[config.mk]
export PLATFORM = ihp-sg13g2
export DESIGN_NAME = pc_npc_unit_flat
export DESIGN_NICKNAME = d
export VERILOG_FILES = /design/src/rtl/pc_npc_if.sv /design/src/rtl/pc_npc_unit.sv /design/src/flat_wrapper.sv
export SDC_FILE = /design/constraint.sdc
export NUM_CORES = 1
export LEC_CHECK = 0
export BUFFER_PORTS_ARGS = -buffer_cell sg13g2_buf_1
export CORE_MARGIN = 24
export CORE_UTILIZATION = 55
export CTS_CLUSTER_DIAMETER = 60
export DETAILED_ROUTE_END_ITERATION = 10
export GPL_ROUTABILITY_DRIVEN = 0
export HOLD_SLACK_MARGIN = 0.05
export PLACE_DENSITY = 0.87
export SYNTH_ARGS = -nofsm -noshare
export SYNTH_HDL_FRONTEND = slang
export SYNTH_SLANG_ARGS = --single-unit
[constraint.sdc]
create_clock -name clk -period 1.6 [get_ports clk]
set_input_delay 0.08 -clock clk [delete_from_list [all_inputs] [get_ports clk]]
set_output_delay 0.08 -clock clk [all_outputs]
set_load 0.02 [all_outputs]
[src/rtl/pc_npc_if.sv]
// Control-unit <-> PC/nPC unit bundle: retire/branch/trap requests in,
// program-counter state and mode flags out.
interface pc_npc_if #(
  parameter int unsigned WIDTH = 32
);
  logic             advance;
  logic             br_taken;
  logic             annul;
  logic [WIDTH-1:0] target;
  logic             trap;
  logic [WIDTH-1:0] trap_vector;
  logic             ret;
  logic             ret_mode;
  logic [WIDTH-1:0] pc;
  logic [WIDTH-1:0] npc;
  logic [WIDTH-1:0] saved_pc;
  logic [WIDTH-1:0] saved_npc;
  logic             delay_slot;
  logic             in_trap;
  logic             error;

  modport master (
    output advance, br_taken, annul, target, trap, trap_vector, ret, ret_mode,
    input  pc, npc, saved_pc, saved_npc, delay_slot, in_trap, error
  );

  modport slave (
    input  advance, br_taken, annul, target, trap, trap_vector, ret, ret_mode,
    output pc, npc, saved_pc, saved_npc, delay_slot, in_trap, error
  );
endinterface

[src/rtl/pc_npc_unit.sv]
// SPARC PC/nPC register pair: delayed control transfer with annul, trap
// entry/return with saved PC/nPC, and a halting error mode on nested traps.
module pc_npc_unit #(
  parameter int unsigned      WIDTH    = 32,
  parameter int unsigned      INC      = 4,
  parameter logic [WIDTH-1:0] RESET_PC = '0
) (
  input  logic     clk,
  input  logic     reset,
  pc_npc_if.slave  bus
);

  typedef enum logic [1:0] {RUN, DELAY, TRAP, ERROR} state_t;

  state_t           state_p0, state_nxt;
  logic [WIDTH-1:0] pc_p0, npc_p0, spc_p0, snpc_p0;
  logic [WIDTH-1:0] pc_nxt, npc_nxt, spc_nxt, snpc_nxt;

  // Address plus n instructions, silently wrapping modulo 2^WIDTH.
  function automatic logic [WIDTH-1:0] fwd(input logic [WIDTH-1:0] a,
                                           input int unsigned      n);
    return a + WIDTH'(n * INC);
  endfunction

  // A trap handler keeps its mode across ordinary advances.
  function automatic state_t settle(input state_t cur, input state_t want);
    return (cur == TRAP) ? TRAP : want;
  endfunction

  always_comb begin
    state_nxt = state_p0;
    pc_nxt    = pc_p0;
    npc_nxt   = npc_p0;
    spc_nxt   = spc_p0;
    snpc_nxt  = snpc_p0;
    if (state_p0 == ERROR) begin
      state_nxt = ERROR;
    end else if (bus.trap) begin
      if (state_p0 == TRAP) begin
        state_nxt = ERROR;
      end else begin
        spc_nxt   = pc_p0;
        snpc_nxt  = npc_p0;
        pc_nxt    = bus.trap_vector;
        npc_nxt   = fwd(bus.trap_vector, 1);
        state_nxt = TRAP;
      end
    end else if (bus.advance && bus.ret && state_p0 == TRAP) begin
      if (bus.ret_mode) begin
        pc_nxt  = snpc_p0;
        npc_nxt = fwd(snpc_p0, 1);
      end else begin
        pc_nxt  = spc_p0;
        npc_nxt = snpc_p0;
      end
      state_nxt = RUN;
    end else if (bus.advance) begin
      unique case ({bus.br_taken, bus.annul})
        2'b00: begin
          pc_nxt    = npc_p0;
          npc_nxt   = fwd(npc_p0, 1);
          state_nxt = settle(state_p0, RUN);
        end
        2'b10: begin
          pc_nxt    = npc_p0;
          npc_nxt   = bus.target;
          state_nxt = settle(state_p0, DELAY);
        end
        2'b11: begin
          pc_nxt    = bus.target;
          npc_nxt   = fwd(bus.target, 1);
          state_nxt = settle(state_p0, RUN);
        end
        default: begin
          pc_nxt    = fwd(npc_p0, 1);
          npc_nxt   = fwd(npc_p0, 2);
          state_nxt = settle(state_p0, RUN);
        end
      endcase
    end
  end

  // ---- register stage p0 ----
  always_ff @(posedge clk) begin
    if (reset) begin
      state_p0 <= RUN;
      pc_p0    <= RESET_PC;
      npc_p0   <= fwd(RESET_PC, 1);
      spc_p0   <= '0;
      snpc_p0  <= '0;
    end else begin
      state_p0 <= state_nxt;
      pc_p0    <= pc_nxt;
      npc_p0   <= npc_nxt;
      spc_p0   <= spc_nxt;
      snpc_p0  <= snpc_nxt;
    end
  end

  assign bus.pc         = pc_p0;
  assign bus.npc        = npc_p0;
  assign bus.saved_pc   = spc_p0;
  assign bus.saved_npc  = snpc_p0;
  assign bus.delay_slot = (state_p0 == DELAY);
  assign bus.in_trap    = (state_p0 == TRAP);
  assign bus.error      = (state_p0 == ERROR);

endmodule

[src/flat_wrapper.sv]
// flat-port wrapper written by rule: the top's interface ports become plain ports
module pc_npc_unit_flat 
#(
  parameter int unsigned      WIDTH    = 32,
  parameter int unsigned      INC      = 4,
  parameter logic [WIDTH-1:0] RESET_PC = '0
)
  (clk, reset, bus_advance, bus_br_taken, bus_annul, bus_target, bus_trap, bus_trap_vector, bus_ret, bus_ret_mode, bus_pc, bus_npc, bus_saved_pc, bus_saved_npc, bus_delay_slot, bus_in_trap, bus_error);
  pc_npc_if #(.WIDTH(WIDTH)) bus_i ();
  input  logic clk;
  input  logic reset;
  input wire logic [$bits(bus_i.advance)-1:0] bus_advance;
  input wire logic [$bits(bus_i.br_taken)-1:0] bus_br_taken;
  input wire logic [$bits(bus_i.annul)-1:0] bus_annul;
  input wire logic [$bits(bus_i.target)-1:0] bus_target;
  input wire logic [$bits(bus_i.trap)-1:0] bus_trap;
  input wire logic [$bits(bus_i.trap_vector)-1:0] bus_trap_vector;
  input wire logic [$bits(bus_i.ret)-1:0] bus_ret;
  input wire logic [$bits(bus_i.ret_mode)-1:0] bus_ret_mode;
  output wire logic [$bits(bus_i.pc)-1:0] bus_pc;
  output wire logic [$bits(bus_i.npc)-1:0] bus_npc;
  output wire logic [$bits(bus_i.saved_pc)-1:0] bus_saved_pc;
  output wire logic [$bits(bus_i.saved_npc)-1:0] bus_saved_npc;
  output wire logic [$bits(bus_i.delay_slot)-1:0] bus_delay_slot;
  output wire logic [$bits(bus_i.in_trap)-1:0] bus_in_trap;
  output wire logic [$bits(bus_i.error)-1:0] bus_error;
  assign bus_i.advance = bus_advance;
  assign bus_i.br_taken = bus_br_taken;
  assign bus_i.annul = bus_annul;
  assign bus_i.target = bus_target;
  assign bus_i.trap = bus_trap;
  assign bus_i.trap_vector = bus_trap_vector;
  assign bus_i.ret = bus_ret;
  assign bus_i.ret_mode = bus_ret_mode;
  assign bus_pc = bus_i.pc;
  assign bus_npc = bus_i.npc;
  assign bus_saved_pc = bus_i.saved_pc;
  assign bus_saved_npc = bus_i.saved_npc;
  assign bus_delay_slot = bus_i.delay_slot;
  assign bus_in_trap = bus_i.in_trap;
  assign bus_error = bus_i.error;
  pc_npc_unit #(.WIDTH(WIDTH), .INC(INC), .RESET_PC(RESET_PC)) u_core (.clk(clk), .reset(reset), .bus(bus_i));
endmodule
# Yosys cells after proc, flatten, opt, wreduce, memory -nomap -nowiden
# Index checks and enable logic that the tools add are counted.
# word_totals
out_inout_bits	131
register_bits	130
inputBits	72
wordCells	46
# classes
mux	20
eq_ne	6
n_reduce_logical	8
n_bitwise	2
add_sub_neg	5
# ops
op	count
32-bit two-way mux	10
32-bit by 3-bit adder with 32-bit output, second input constant	4
32-bit one-hot mux with 3 select lines	1
32-bit one-hot mux with 2 select lines	1
32-bit by 4-bit adder with 32-bit output, second input constant	1
2-bit two-way mux	7
2-bit equality test, second input constant	4
3-bit AND reduction	2
4-bit nonzero test	1
3-bit nonzero test	1
2-bit by 1-bit equality test with 1-bit output, second input constant	1
1-bit logical AND	2
2-bit zero test	1
2-bit inequality test, second input constant	1
1-bit NOT	2
2-bit OR reduction	1
1-bit two-way mux	1

# Longest topological paths before layout
# Gate-level depths: netlist of the first run.
# depth
word_depth	7
ltp_mapped	10
depth_no_buf	7

# Worst setup path before layout of the first run
# No wires, ideal clock.
# synth_path
kind	flip-flop to flip-flop
from	reg u_core.npc_p0[12] (netlist: u_core.bus.npc[12])
to	reg u_core.npc_p0[29] (netlist: u_core.bus.npc[29])
path_buffers	3
slack_ns	0.156
t_arrival_ns	1.327
setup_time_ns	0.117
path_stages_with_launch	10
path_cell_list	dfrbpq_1 -> buf_16 -> nand4_1 -> buf_4 -> nor3_2 -> buf_8 -> nand4_1 -> xor2_1 -> a221oi_1 -> a21o_1
# synth_between
elab_chain_cells	5
word_cells_on_any_way	6
cone_classes	add/sub: 2; mux: 4
# synth_rtl
element	line_no	text
start: declaration	pc_npc_unit.sv:16	logic [WIDTH-1:0] pc_p0, npc_p0, spc_p0, snpc_p0;
start signal: assignment	pc_npc_unit.sv:88	npc_p0 <= fwd(RESET_PC, 1);
start signal: assignment	pc_npc_unit.sv:94	npc_p0 <= npc_nxt;
32-bit by 4-bit adder with 32-bit output / 32-bit by 3-bit adder with 32-bit output (equally long branches)	pc_npc_unit.sv:22	return a + WIDTH'(n * INC);
32-bit one-hot mux with 3 select lines *	pc_npc_unit.sv:58	unique case ({bus.br_taken, bus.annul})
32-bit two-way mux *	pc_npc_unit.sv:57	end else if (bus.advance) begin
32-bit two-way mux *	pc_npc_unit.sv:48	end else if (bus.advance && bus.ret && state_p0 == TRAP) begin
32-bit two-way mux *	pc_npc_unit.sv:38	end else if (bus.trap) begin
# Mark *: on every way between the ends. The rest lies on a longest branch, timed or not. The select of a mux whose other input is x is not followed.
# A chain may end at the register's enable or synchronous reset.

# Worst setup path in the final report of the first run
# layout_path
from	reg u_core.npc_p0[3] (netlist: u_core.bus.npc[3])
to	reg u_core.pc_p0[26] (netlist: u_core.bus.pc[26])
# layout_between
elab_chain_cells	5
# layout_rtl
element	line_no	text
32-bit by 3-bit adder with 32-bit output	pc_npc_unit.sv:22	
32-bit one-hot mux with 2 select lines	pc_npc_unit.sv:58	
32-bit two-way mux	pc_npc_unit.sv:57	
32-bit two-way mux	pc_npc_unit.sv:48	
32-bit two-way mux	pc_npc_unit.sv:38	
end signal: assignment	pc_npc_unit.sv:93	pc_p0 <= pc_nxt;
end: declaration	pc_npc_unit.sv:16	
# No other way between the ends. The select of a mux whose other input is x is not followed.

==> flow_summary.yaml, run 1 <==
outcome:
  run_status: "finished with violations"
  violations: "fanout limit, setup timing"
worst_setup_path:
  worstPathMaxFanout: 5
  timing.rr.end: "u_core.bus.pc[26]$_SDFFE_PP0P_"
  setup.worst_path.end_class: "flop"
  start_kind: "flop"
  setup.worst_path.class: "reg -> reg"
  worst_reg_to_reg_setup_slack_ns: -0.003
  critPathArrivalTime_ns: 1.85
  worst_r2r_path_depth: 7
  endpoint: "u_core.bus.pc[26]$_SDFFE_PP0P_"
  critical_path_required_ns: 1.84
  startpoint: "u_core.bus.npc[3]$_SDFFE_PP0P_"
  timing.rr.start: "u_core.bus.npc[3]$_SDFFE_PP0P_"
sta:
  maxClockFrequency_mhz: 624
  max_fanout_violation_count: 1
  relSlewSlack_pct: 82.0
  hold-worst-slack_ns: 0.0765
  post-route-min-period_ns: 1.60
  setup_violations: 1
  clock_skew_ns: 0.00743
  final_hold_viol_count: 0
  setup_repair_after_global_routing_missed_its_margin: "true"
  worst_pin_slew_ns: 0.451
  timing_max_transition_violations_final: 0
  postLayoutSetupSlackWorst_ns: -0.00316
  fin_crit_sh_pct: 100
global_routing:
  track_usage_pct: 14.7
  number_of_global_route_vias_before_repair: 12840
  grt_antenna_before_repair: 0
  pin_count_of_the_biggest_net_entering_global_routing: 17
  overflow: 0
  grt_first_pass_wirelength_microns: 96900
drt:
  drt-initial-drc-count: 1637
  drc: 0
  firstDrtPassIters: 5
  detail_route.wl_per_cell_microns: 33.3
  drt-vias-per-instance: 6.96
  routed_wl_microns: 66800
  dr_total_vias: 13949
  detail-route-antenna-nets: 0
cells_and_area:
  final-instance-count-excl-fill: 2003
  insertedDiodeCount: 0
  final.fill_count: 1756
  flow.area_growth_from_synthesis_pct: 23.0
  share_of_final_layout_standard_cells_stronger_than_drive_strength_1_pct: 6.29
  layout.nets: 2075
  layout.cells.most_common_list: "buf_1, nand2_1, a21oi_1"
  layout.cells.most_common: "buf_1"
yosys:
  yosysUniqueCellTypes: 36
  syn_avg_cell_area_sq_um: 13.4
  postSynthCellCount: 1501
  yosys_warns: 1
  synth_top_flop_cell: "dfrbpq_1"
  syn_area_sq_um: 20200
  ys_seq_area_share_pct: 31.6
  yosys_register_bits: 130
placement:
  dp_worst_setup_slack_ns: -0.0155
  place.detailed.instances: 1914
  port-buffer-count: 202
  hpwl_microns: 52300
die:
  initial_utilization_pct: 55.7
  rows: 50
  die_area_sq_um: 57400
  nWellTaps: 0
  die_height_microns: 240
  die_x_microns: 240
  area_of_the_core_region_sq_um: 36200
  floorplan.io_pins: 203
cts:
  clock_path_buffers: 3
  cts_htree_levels: 5
  tritoncts: "done"
  clk_pin_slew_worst_paths_ns: 0.03
  worstSkewPairLatency_ns: 0.38
  cts-buffers-inserted: 49
  cts_num_sinks: 130
  clock_tree.root_cell: "buf_8"
power_and_ir_drop:
  p_per_cell_area_nw_per_um2: 430
  cellInternalPower_w: 0.00817
  p_clk_share_pct: 39.9
  sw_frac_of_total_pct: 23.5
  irDropWorstVdd_v: 0.0125
  leakagePower_nw: 859
  power.combinational.fraction_pct: 15.0
  totalPowerFinal_w: 0.0107
  total_switching_power_w: 0.00251
  sequentialPowerShare_pct: 45.1
min_path:
  hold_path_class: "in -> reg"
  timing.hold.worst_path_depth: 4
job:
  max_cap_viol: 0
## power groups by stage
| stage | sequential [W] | clock [W] | combinational (W) |
|---|---|---|---|
| floorplan | 0.00490 | 0 | 0.000906 |
| global placement | 0.00483 | 0 | 0.00147 |
| detailed placement | 0.00483 | 0 | 0.00150 |
| CTS | 0.00480 | 0.00424 | 0.00155 |
| global route | 0.00483 | 0.00441 | 0.00172 |
| finish | 0.00481 | 0.00426 | 0.00161 |
## metrics by stage
| step | util (%) | TNS (ns) | cell area (sq um) |
|---|---|---|---|
| after global routing | 68.6 | -0.102 | 24800 |
| final | 68.6 | -0.00316 | 24800 |
| after detailed placement | 62.9 | -0.0273 | 22800 |
| after CTS | 68.0 | 0 | 24600 |
| after global placement | 62.9 | 0 | 22800 |
| after floorplan | - | 0 | 21100 |
## timing repair
action                                 in CTS  in global routing
endpoints found under the hold margin      23                  1
setup endpoints to repair                   2                 34
setup buffers                               2                 17
resized for setup                           1                  9
pin swaps                                   1                 16
hold buffers                               18                  1
## synthesized netlist by cell type (17+ instances only)
library cell	instances	share of area, %
nand3_1	62	2.8
nand2b_1	22	0.99
mux2_1	44	4.0
and3_1	18	1.1
xor2_1	36	2.6
nor2_1	59	2.1
dfrbpq_1	130	32
buf_1	85	3.1
a221oi_1	34	2.4
buf_2	61	2.7
o21ai_1	113	5.1
a21oi_1	170	7.6
xnor2_1	58	4.2
nor3_1	51	2.3
a22oi_1	40	2.2
nand2_1	227	8.2
and2_1	27	1.2
buf_4	19	1.4
inv_1	46	1.2
nand4_1	58	3.1
a21o_1	17	1.1
## per-layer routing
| layer | routed length [microns] | up-vias | track usage, % |
|---|---|---|---|
| Metal5 | 848 | - | 0.276 |
| Metal4 | 8530 | 102 | 2.08 |
| Metal3 | 30100 | 1317 | 24.0 |
| Metal2 | 27300 | 6297 | 33.8 |
| Metal1 | - | 6233 | - |
## worst min-delay path by stage
stage | start | endpoint
6_report | bus_trap_vector[5] | u_core.bus.pc[5]$_SDFFE_PP0P_
5_1_grt | bus_trap_vector[5] | u_core.bus.npc[5]$_SDFFE_PP0P_
4_1_cts | bus_trap_vector[5] | u_core.bus.pc[5]$_SDFFE_PP0P_
3_5_place_dp | u_core.bus.pc[14]$_SDFFE_PP0P_ | u_core.bus.pc[14]$_SDFFE_PP0P_
3_3_place_gp | u_core.bus.pc[17]$_SDFFE_PP0P_ | u_core.bus.saved_pc[17]$_SDFFE_PP0P_
2_1_floorplan | bus_trap_vector[3] | u_core.bus.pc[3]$_SDFFE_PP0P_
## flip-flops by register name, summed over array words and instances (netlist names)
name,flops
u_core.bus.saved_npc,32
u_core.state_p0,2
u_core.bus.pc,32
u_core.bus.npc,32
u_core.bus.saved_pc,32
## area by class of cell
class                      instances  area [sq um]  share of cell area (%)
clock buffer                      49          1500                    6.06
clock inverter                     2          10.9                  0.0439
inverter                          47           261                    1.05
multi-input combinational       1142         11700                    47.1
sequential                       130          6370                    25.7
tie                              130           943                    3.80
timing repair buffer             503          4050                    16.3
## cells by family (layout without fill, tap and decap cells)
group	Yosys count	count (layout)	synth area share, %
simple gates	629	629	28.6
compound gates	375	375	18.5
buf+inv	228	601	10.6
flops	130	130	31.6
xor+xnor	94	94	6.76
mux	44	44	3.96
other cells	1	130	0.0360
## critical path: stages, from the launching register on
cell	delay [ns]
dfrbpq_1	0.21
buf_1	0.16
nand4_1	0.24
nor4_1	0.25
and4_1	0.21
o21ai_1	0.09
a221oi_1	0.22
nor3_1	0.09
Power figures use the tool's default switching activity.
==> run 2: changes to the inputs <==
--- a/config.mk
+++ b/config.mk
@@ -6,12 +6,13 @@
 export NUM_CORES = 1
 export LEC_CHECK = 0
 export BUFFER_PORTS_ARGS = -buffer_cell sg13g2_buf_1
-export CORE_MARGIN = 24
+export CORE_MARGIN = 25
 export CORE_UTILIZATION = 55
 export CTS_CLUSTER_DIAMETER = 60
 export DETAILED_ROUTE_END_ITERATION = 10
 export GPL_ROUTABILITY_DRIVEN = 0
 export HOLD_SLACK_MARGIN = 0.05
+export MAX_ROUTING_LAYER = Metal4
 export PLACE_DENSITY = 0.87
 export SYNTH_ARGS = -nofsm -noshare
 export SYNTH_HDL_FRONTEND = slang
==> run 2 against run 1 <==
The flow finishes with violations (fanout limit). Largest cell class unchanged. Sequential power is essentially flat. Worst setup slack gained 0.020 ns. Critical path depth is the same. Final cell count is the same. Largest power group unchanged. Critical path type unchanged.
==> flow_summary.yaml, run 2 (synthesis results as in run 1) <==
outcome:
  run_status: "finished with violations"
  violations: "fanout limit"
drt:
  dr_total_vias: 13742
  wl_metal3_microns: 29900
  firstDrtPassIters: 5
  detail_route.wl_per_cell_microns: 32.6
  drt-vias-per-instance: 6.86
  detail-route-antenna-nets: 0
  dr_wl_metal4_microns: 7950
  routed_wl_microns: 65200
  drt-initial-drc-count: 1492
  wirelength_metal2_microns: 27300
  highest_signal_layer: "Metal4"
  drc: 0
power_and_ir_drop:
  sequentialPowerShare_pct: 45.0
  p_clk_share_pct: 39.9
  total_switching_power_w: 0.00251
  irDropWorstVdd_v: 0.0130
  power.combinational.fraction_pct: 15.1
  p_per_cell_area_nw_per_um2: 429
  sw_frac_of_total_pct: 23.5
  cellInternalPower_w: 0.00817
  leakagePower_nw: 839
worst_setup_path:
  start_kind: "flop"
  worst_r2r_path_depth: 7
  critPathArrivalTime_ns: 1.83
  setup.worst_path.end_class: "flop"
  timing.rr.start: "u_core.bus.npc[5]$_SDFFE_PP0P_"
  cp_slowest_cell: "or4_1"
  worst_reg_to_reg_setup_slack_ns: 0.02
  timing.critical_path.buf_inv: 1
  timing.rr.end: "u_core.bus.npc[13]$_SDFFE_PP0P_"
  critical_path_required_ns: 1.84
  setup.worst_path.class: "reg -> reg"
  max_stage_delay_ns: 0.27
  worstPathMaxFanout: 8
  cpLargestDelayFamily: "simple AND/OR/NAND/NOR gates"
  crit_path_cell_trace: "nand3_1 -> buf_2 -> or4_1 -> nor2_1 -> xnor2_1 -> a221oi_1 -> a221oi_1"
  worst_path_most_repeated_cell: "a221oi_1"
sta:
  setup_violations: 0
  timing_max_transition_violations_final: 0
  relSlewSlack_pct: 84.8
  setup_repair_after_global_routing_missed_its_margin: "true"
  final_hold_viol_count: 0
  fin_crit_sh_pct: 99.0
  maxClockFrequency_mhz: 632
  post-route-min-period_ns: 1.58
  worst_pin_slew_ns: 0.380
  postLayoutSetupSlackWorst_ns: 0.0166
  clock_skew_ns: 0.0256
  max_fanout_violation_count: 1
cells_and_area:
  share_of_final_layout_standard_cells_stronger_than_drive_strength_1_pct: 6.29
  flow.area_growth_from_synthesis_pct: 23.3
  insertedDiodeCount: 0
  layout.nets: 2075
  layout.cells.most_common: "buf_1"
  final-instance-count-excl-fill: 2003
  fin_util_pct: 68.9
  multiInputGateArea_sq_um: 11700
  ff_latch_area_sq_um: 6370
  fin_area_sq_um: 24900
  layout.cells.most_common_list: "buf_1, nand2_1, a21oi_1"
  final.fill_count: 1811
job:
  max_cap_viol: 0
cts:
  cts_num_sinks: 130
  worstSkewPairLatency_ns: 0.39
  clock_tree.root_cell: "buf_8"
  clock_path_buffers: 3
  tritoncts: "done"
  cts_htree_levels: 5
  clk_pin_slew_worst_paths_ns: 0.03
  cts-buffers-inserted: 49
global_routing:
  grt_antenna_before_repair: 0
  number_of_global_route_vias_before_repair: 12672
  pin_count_of_the_biggest_net_entering_global_routing: 17
  track_usage_pct: 19.7
  grt_first_pass_wirelength_microns: 95100
  overflow: 0
die:
  initial_utilization_pct: 55.9
  die_area_sq_um: 58300
  area_of_the_core_region_sq_um: 36100
  floorplan.io_pins: 203
  nWellTaps: 0
  rows: 50
  die_height_microns: 242
  die_x_microns: 242
placement:
  place.detailed.instances: 1910
  dp_worst_setup_slack_ns: 0.0580
  port-buffer-count: 202
  placed_cell_area_sq_um: 22700
  hpwl_microns: 52000
min_path:
  timing.hold.worst_path_depth: 5
  hold_path_class: "in -> reg"
  hold_end: "u_core.bus.npc[22]$_SDFFE_PP0P_"
  hold_start: "bus_trap_vector[21]"
==> run 2: per-layer routing <==
layer	vias up	track usage [%]
Metal1	6236	-
Metal2	6311	33.6
Metal3	1195	23.2
Metal4	0	1.50
Metal5	-	-
==> run 2: power groups by stage <==
stage / registers [W] / logic (W) / clock network [W]
after floorplan: 0.00490 / 0.000906 / 0
final: 0.00481 / 0.00161 / 0.00427
after global placement: 0.00482 / 0.00146 / 0
after global routing: 0.00482 / 0.00173 / 0.00444
after detailed placement: 0.00483 / 0.00150 / 0
after CTS: 0.00480 / 0.00155 / 0.00426
==> run 2: worst max path at each step <==
| stage | from | endpoint | slack (ns) | depth (start not counted) |
|---|---|---|---|---|
| 3_3_place_gp | bus_target[13] | u_core.bus.npc[27]$_SDFFE_PP0P_ | 0.10 | 7 |
| 2_1_floorplan | u_core.bus.npc[12]$_SDFFE_PP0P_ | u_core.bus.npc[29]$_SDFFE_PP0P_ | 0.16 | 9 |
| 3_5_place_dp | bus_trap_vector[7] | u_core.bus.npc[18]$_SDFFE_PP0P_ | 0.06 | 10 |
| 6_report | u_core.bus.npc[5]$_SDFFE_PP0P_ | u_core.bus.npc[13]$_SDFFE_PP0P_ | 0.02 | 7 |
| 5_1_grt | u_core.bus.npc[13]$_SDFFE_PP0P_ | u_core.bus.npc[22]$_SDFFE_PP0P_ | -0.02 | 8 |
| 4_1_cts | u_core.bus.npc[14]$_SDFFE_PP0P_ | u_core.bus.npc[31]$_SDFFE_PP0P_ | 0.06 | 8 |
==> run 2: timing repair <==
item / 4_1_cts / 5_1_grt
resized for setup: 0 / 15
setup buffers: 0 / 17
setup endpoints to repair: 0 / 17
hold endpoints to repair: 23 / 6
hold buffers: 21 / 6
==> run 2: final cells by class <==
cell class | count | share of cell area (%)
inverters | 47 | 1.04
clock inverters | 2 | 0.0438
clock buffers | 49 | 6.04
multi-input cells | 1142 | 47.0
flip-flops and latches | 130 | 25.6
repair buffers | 503 | 16.5
tie cells | 130 | 3.79
==> run 2: through the flow <==
step / TNS, ns / hold WS, ns / power [W]
2_1_floorplan: 0 / 0.230 / 0.00580
3_3_place_gp: 0 / 0.295 / 0.00629
3_5_place_dp: 0 / 0.299 / 0.00633
4_1_cts: 0 / 0.0540 / 0.0106
5_1_grt: -0.121 / 0.0504 / 0.0110
6_report: 0 / 0.0874 / 0.0107
==> run 2: tightest hold or removal path, stage by stage <==
cell      delay, ns
buf_1          0.11
nand3_1        0.07
nor4_1         0.04
a221oi_1       0.07
o21ai_1        0.06
==> run 3: changes to the inputs <==
--- a/config.mk
+++ b/config.mk
@@ -5,6 +5,7 @@
 export SDC_FILE = /design/constraint.sdc
 export NUM_CORES = 1
 export LEC_CHECK = 0
+export ABC_AREA = 1
 export BUFFER_PORTS_ARGS = -buffer_cell sg13g2_buf_1
 export CORE_MARGIN = 25
 export CORE_UTILIZATION = 55
@@ -13,7 +14,7 @@
 export GPL_ROUTABILITY_DRIVEN = 0
 export HOLD_SLACK_MARGIN = 0.05
 export MAX_ROUTING_LAYER = Metal4
-export PLACE_DENSITY = 0.87
+export PLACE_DENSITY = 0.88
 export SYNTH_ARGS = -nofsm -noshare
 export SYNTH_HDL_FRONTEND = slang
 export SYNTH_SLANG_ARGS = --single-unit
==> constraint.sdc (replaced) <==
create_clock -name clk -period 1.6 [get_ports clk]
set_input_delay 0 -clock clk [delete_from_list [all_inputs] [get_ports clk]]
set_output_delay 0 -clock clk [all_outputs]
set_load 0.02 [all_outputs]
==> run 3 against run 2 <==
The flow finishes with violations (fanout limit, setup timing). Flip-flop and latch count unchanged. Clock skew down 0.013 ns. Worst setup slack worse by 0.76 ns. Sequential share of layout area down 1.0 points. Utilization up 12 points. Hold slack worse by 0.0075 ns. Synthesized area down 9.9%. Global-route usage up 1.3 points. Total power up 4.9%. First-iteration DRC count up 6.0%. Highest routed layer unchanged.
==> flow_summary.yaml, run 3 <==
cells_and_area:
  final-instance-count-excl-fill: 2239
  share_of_final_layout_standard_cells_stronger_than_drive_strength_1_pct: 10.4
  insertedDiodeCount: 0
  fin_util_pct: 80.8
  layout.cells.most_common_list: "buf_1, a21oi_1, o21ai_1"
  final.fill_count: 1259
  multiInputGateArea_sq_um: 10300
  layout.nets: 2308
  ff_latch_area_sq_um: 6390
  layout.cells.most_common: "buf_1"
  fin_area_sq_um: 26000
  flow.area_growth_from_synthesis_pct: 42.9
die:
  die_area_sq_um: 53700
  rows: 47
  area_of_the_core_region_sq_um: 32100
  floorplan.io_pins: 203
  initial_utilization_pct: 56.5
  nWellTaps: 0
  die_height_microns: 232
  die_x_microns: 232
yosys:
  synth_top_flop_cell: "dfrbpq_1"
  ys_top_cells_by_count: "a21oi_1, inv_1, o21ai_1, nand2_1, dfrbpq_1"
  yosys_warns: 1
  syn_avg_cell_area_sq_um: 12.3
  synth_area_leader_cell: "dfrbpq_1"
  synth_top_cell_area_share_pct: 35.0
  synthMostInstantiatedCell: "a21oi_1"
  postSynthCellCount: 1472
  yosys_register_bits: 130
  yosysUniqueCellTypes: 32
  syn_area_sq_um: 18200
  ys_seq_area_share_pct: 35.0
  yosys-top-cells-area: "dfrbpq_1, a21oi_1, o21ai_1"
sta:
  setup_total_negative_slack_ns: -17.06
  maxClockFrequency_mhz: 427
  clock_skew_ns: 0.0121
  postLayoutSetupSlackWorst_ns: -0.743
  setup_violations: 43
  worst_pin_slew_ns: 0.292
  fin_crit_sh_pct: 146
  max_fanout_violation_count: 1
  timing_max_transition_violations_final: 0
  relSlewSlack_pct: 88.3
  final_hold_viol_count: 0
  post-route-min-period_ns: 2.34
  setup_repair_after_global_routing_missed_its_margin: "true"
cts:
  clock_path_buffers: 3
  cts-buffers-inserted: 49
  clk_pin_slew_worst_paths_ns: 0.03
  cts_htree_levels: 5
  cts_num_sinks: 130
  tritoncts: "done"
  worstSkewPairLatency_ns: 0.38
  clock_tree.root_cell: "buf_8"
placement:
  place.detailed.instances: 2073
  hpwl_microns: 47300
  port-buffer-count: 202
  dp_worst_setup_slack_ns: -0.666
  placed_cell_area_sq_um: 22800
worst_setup_path:
  cp_slowest_cell: "dfrbpq_2"
  crit_path_cell_trace: "nand2_2 -> nor2_2 -> nand2_2 -> nor2_2 -> nand2_2 -> nor2_2 -> buf_1 -> inv_2 -> nor4_2 -> buf_2 -> nand3_1 -> nand2b_2 -> nor2_2 -> nand2_2 -> xnor2_1 -> inv_1 -> a21oi_2 -> o21ai_1 -> nand3_1 -> a221oi_1"
  critPathArrivalTime_ns: 2.57
  setup.worst_path.class: "reg -> reg"
  max_stage_delay_ns: 0.19
  setup.worst_path.end_class: "flop"
  start_kind: "flop"
  worst_reg_to_reg_setup_slack_ns: -0.74
  critical_path_required_ns: 1.83
  worstPathMaxFanout: 3
power_and_ir_drop:
  irDropWorstVdd_v: 0.0305
  p_per_cell_area_nw_per_um2: 431
  leakagePower_nw: 587
global_routing:
  pin_count_of_the_biggest_net_entering_global_routing: 17
  overflow: 0
  grt_first_pass_wirelength_microns: 96200
  grt_antenna_before_repair: 0
  number_of_global_route_vias_before_repair: 13661
  track_usage_pct: 21.1
drt:
  routed_wl_microns: 64900
  detail-route-antenna-nets: 0
  wirelength_metal2_microns: 27500
  dr_wl_metal4_microns: 10900
  drc: 0
  drt-vias-per-instance: 6.53
  highest_signal_layer: "Metal4"
  drt-initial-drc-count: 1581
  wl_metal3_microns: 26500
  dr_total_vias: 14622
  firstDrtPassIters: 6
  detail_route.wl_per_cell_microns: 29.0
min_path:
  hold_path_class: "in -> reg"
job:
  max_cap_viol: 0
outcome:
  run_status: "finished with violations"
  violations: "fanout limit, setup timing"
[run 3: changes by cell type after synthesis, moves of 20 or more]
cell	before	now
a22oi_1	40	20
buf_2	61	1
nor2_1	59	105
mux2_1	44	0
nand4_1	58	18
nand3_1	62	104
o21ai_1	113	175
inv_1	46	179
nand2_1	227	164
xor2_1	36	6
a21oi_1	170	198
a221oi_1	34	71
buf_1	85	112
[run 3: worst paths after layout]
kind	startpoint	end	cells past startpoint
min reg2reg	u_core.bus.pc[4]$_SDFFE_PP0P_	u_core.bus.saved_pc[4]$_SDFFE_PP0P_	2
max	u_core.bus.npc[4]$_SDFFE_PP0P_	u_core.bus.pc[26]$_SDFFE_PP0P_	20
min	bus_target[3]	u_core.bus.npc[3]$_SDFFE_PP0P_	6
max reg2reg	u_core.bus.npc[4]$_SDFFE_PP0P_	u_core.bus.pc[26]$_SDFFE_PP0P_	20
[run 3: critical path: cells and delay by family, from the launching register on]
| family | cells | cell delay [ns] |
|---|---|---|
| XOR/XNOR | 1 | 0.11 |
| flip-flops | 1 | 0.19 |
| AND/OR/NAND/NOR | 12 | 1.16 |
| buffers and inverters | 4 | 0.33 |
| AO/OA/AOI/OAI | 3 | 0.40 |
[run 3: cell type report]
cell class	instances	area share (%)
repair buffers	700	22.4
multi-input cells	1046	39.6
clock inverters	2	0.0419
inverters	179	3.84
flip-flops and latches	130	24.6
clock buffers	52	5.88
tie cells	130	3.63
[run 3: timing repair]
item,4_1_cts,5_1_grt
hold buffers,45,0
endpoints found under the hold margin,58,0
setup buffers,62,49
setup endpoints to repair,47,52
resized for setup,44,61
pin swaps,44,82
[run 3: cells by family after synthesis]
| kind of cell | after synthesis | synth area share [%] |
|---|---|---|
| buf+inv | 295 | 10.2 |
| other cells | 1 | 0.0399 |
| flops | 130 | 35.0 |
| xor+xnor | 52 | 4.15 |
| simple gates | 511 | 23.7 |
| compound gates | 483 | 26.8 |
[run 3: routing by layer]
| layer | vias to the layer above | GRT usage (%) |
|---|---|---|
| Metal2 | 6499 | 37.2 |
| Metal5 | - | - |
| Metal4 | 0 | 3.47 |
| Metal3 | 1538 | 22.3 |
| Metal1 | 6585 | - |
[run 3: power breakdown]
group	internal, W	switching [W]	total (W)
registers	0.00475	0.000140	0.00490
clock network	0.00299	0.00130	0.00429
logic	0.000692	0.00133	0.00202
[run 3: metrics by stage]
stage | hold slack (ns) | total power [W]
global route | 0.0734 | 0.0115
finish | 0.0799 | 0.0112
global placement | 0.235 | 0.00663
detailed placement | 0.240 | 0.00670
floorplan | 0.155 | 0.00594
CTS | 0.0515 | 0.0111
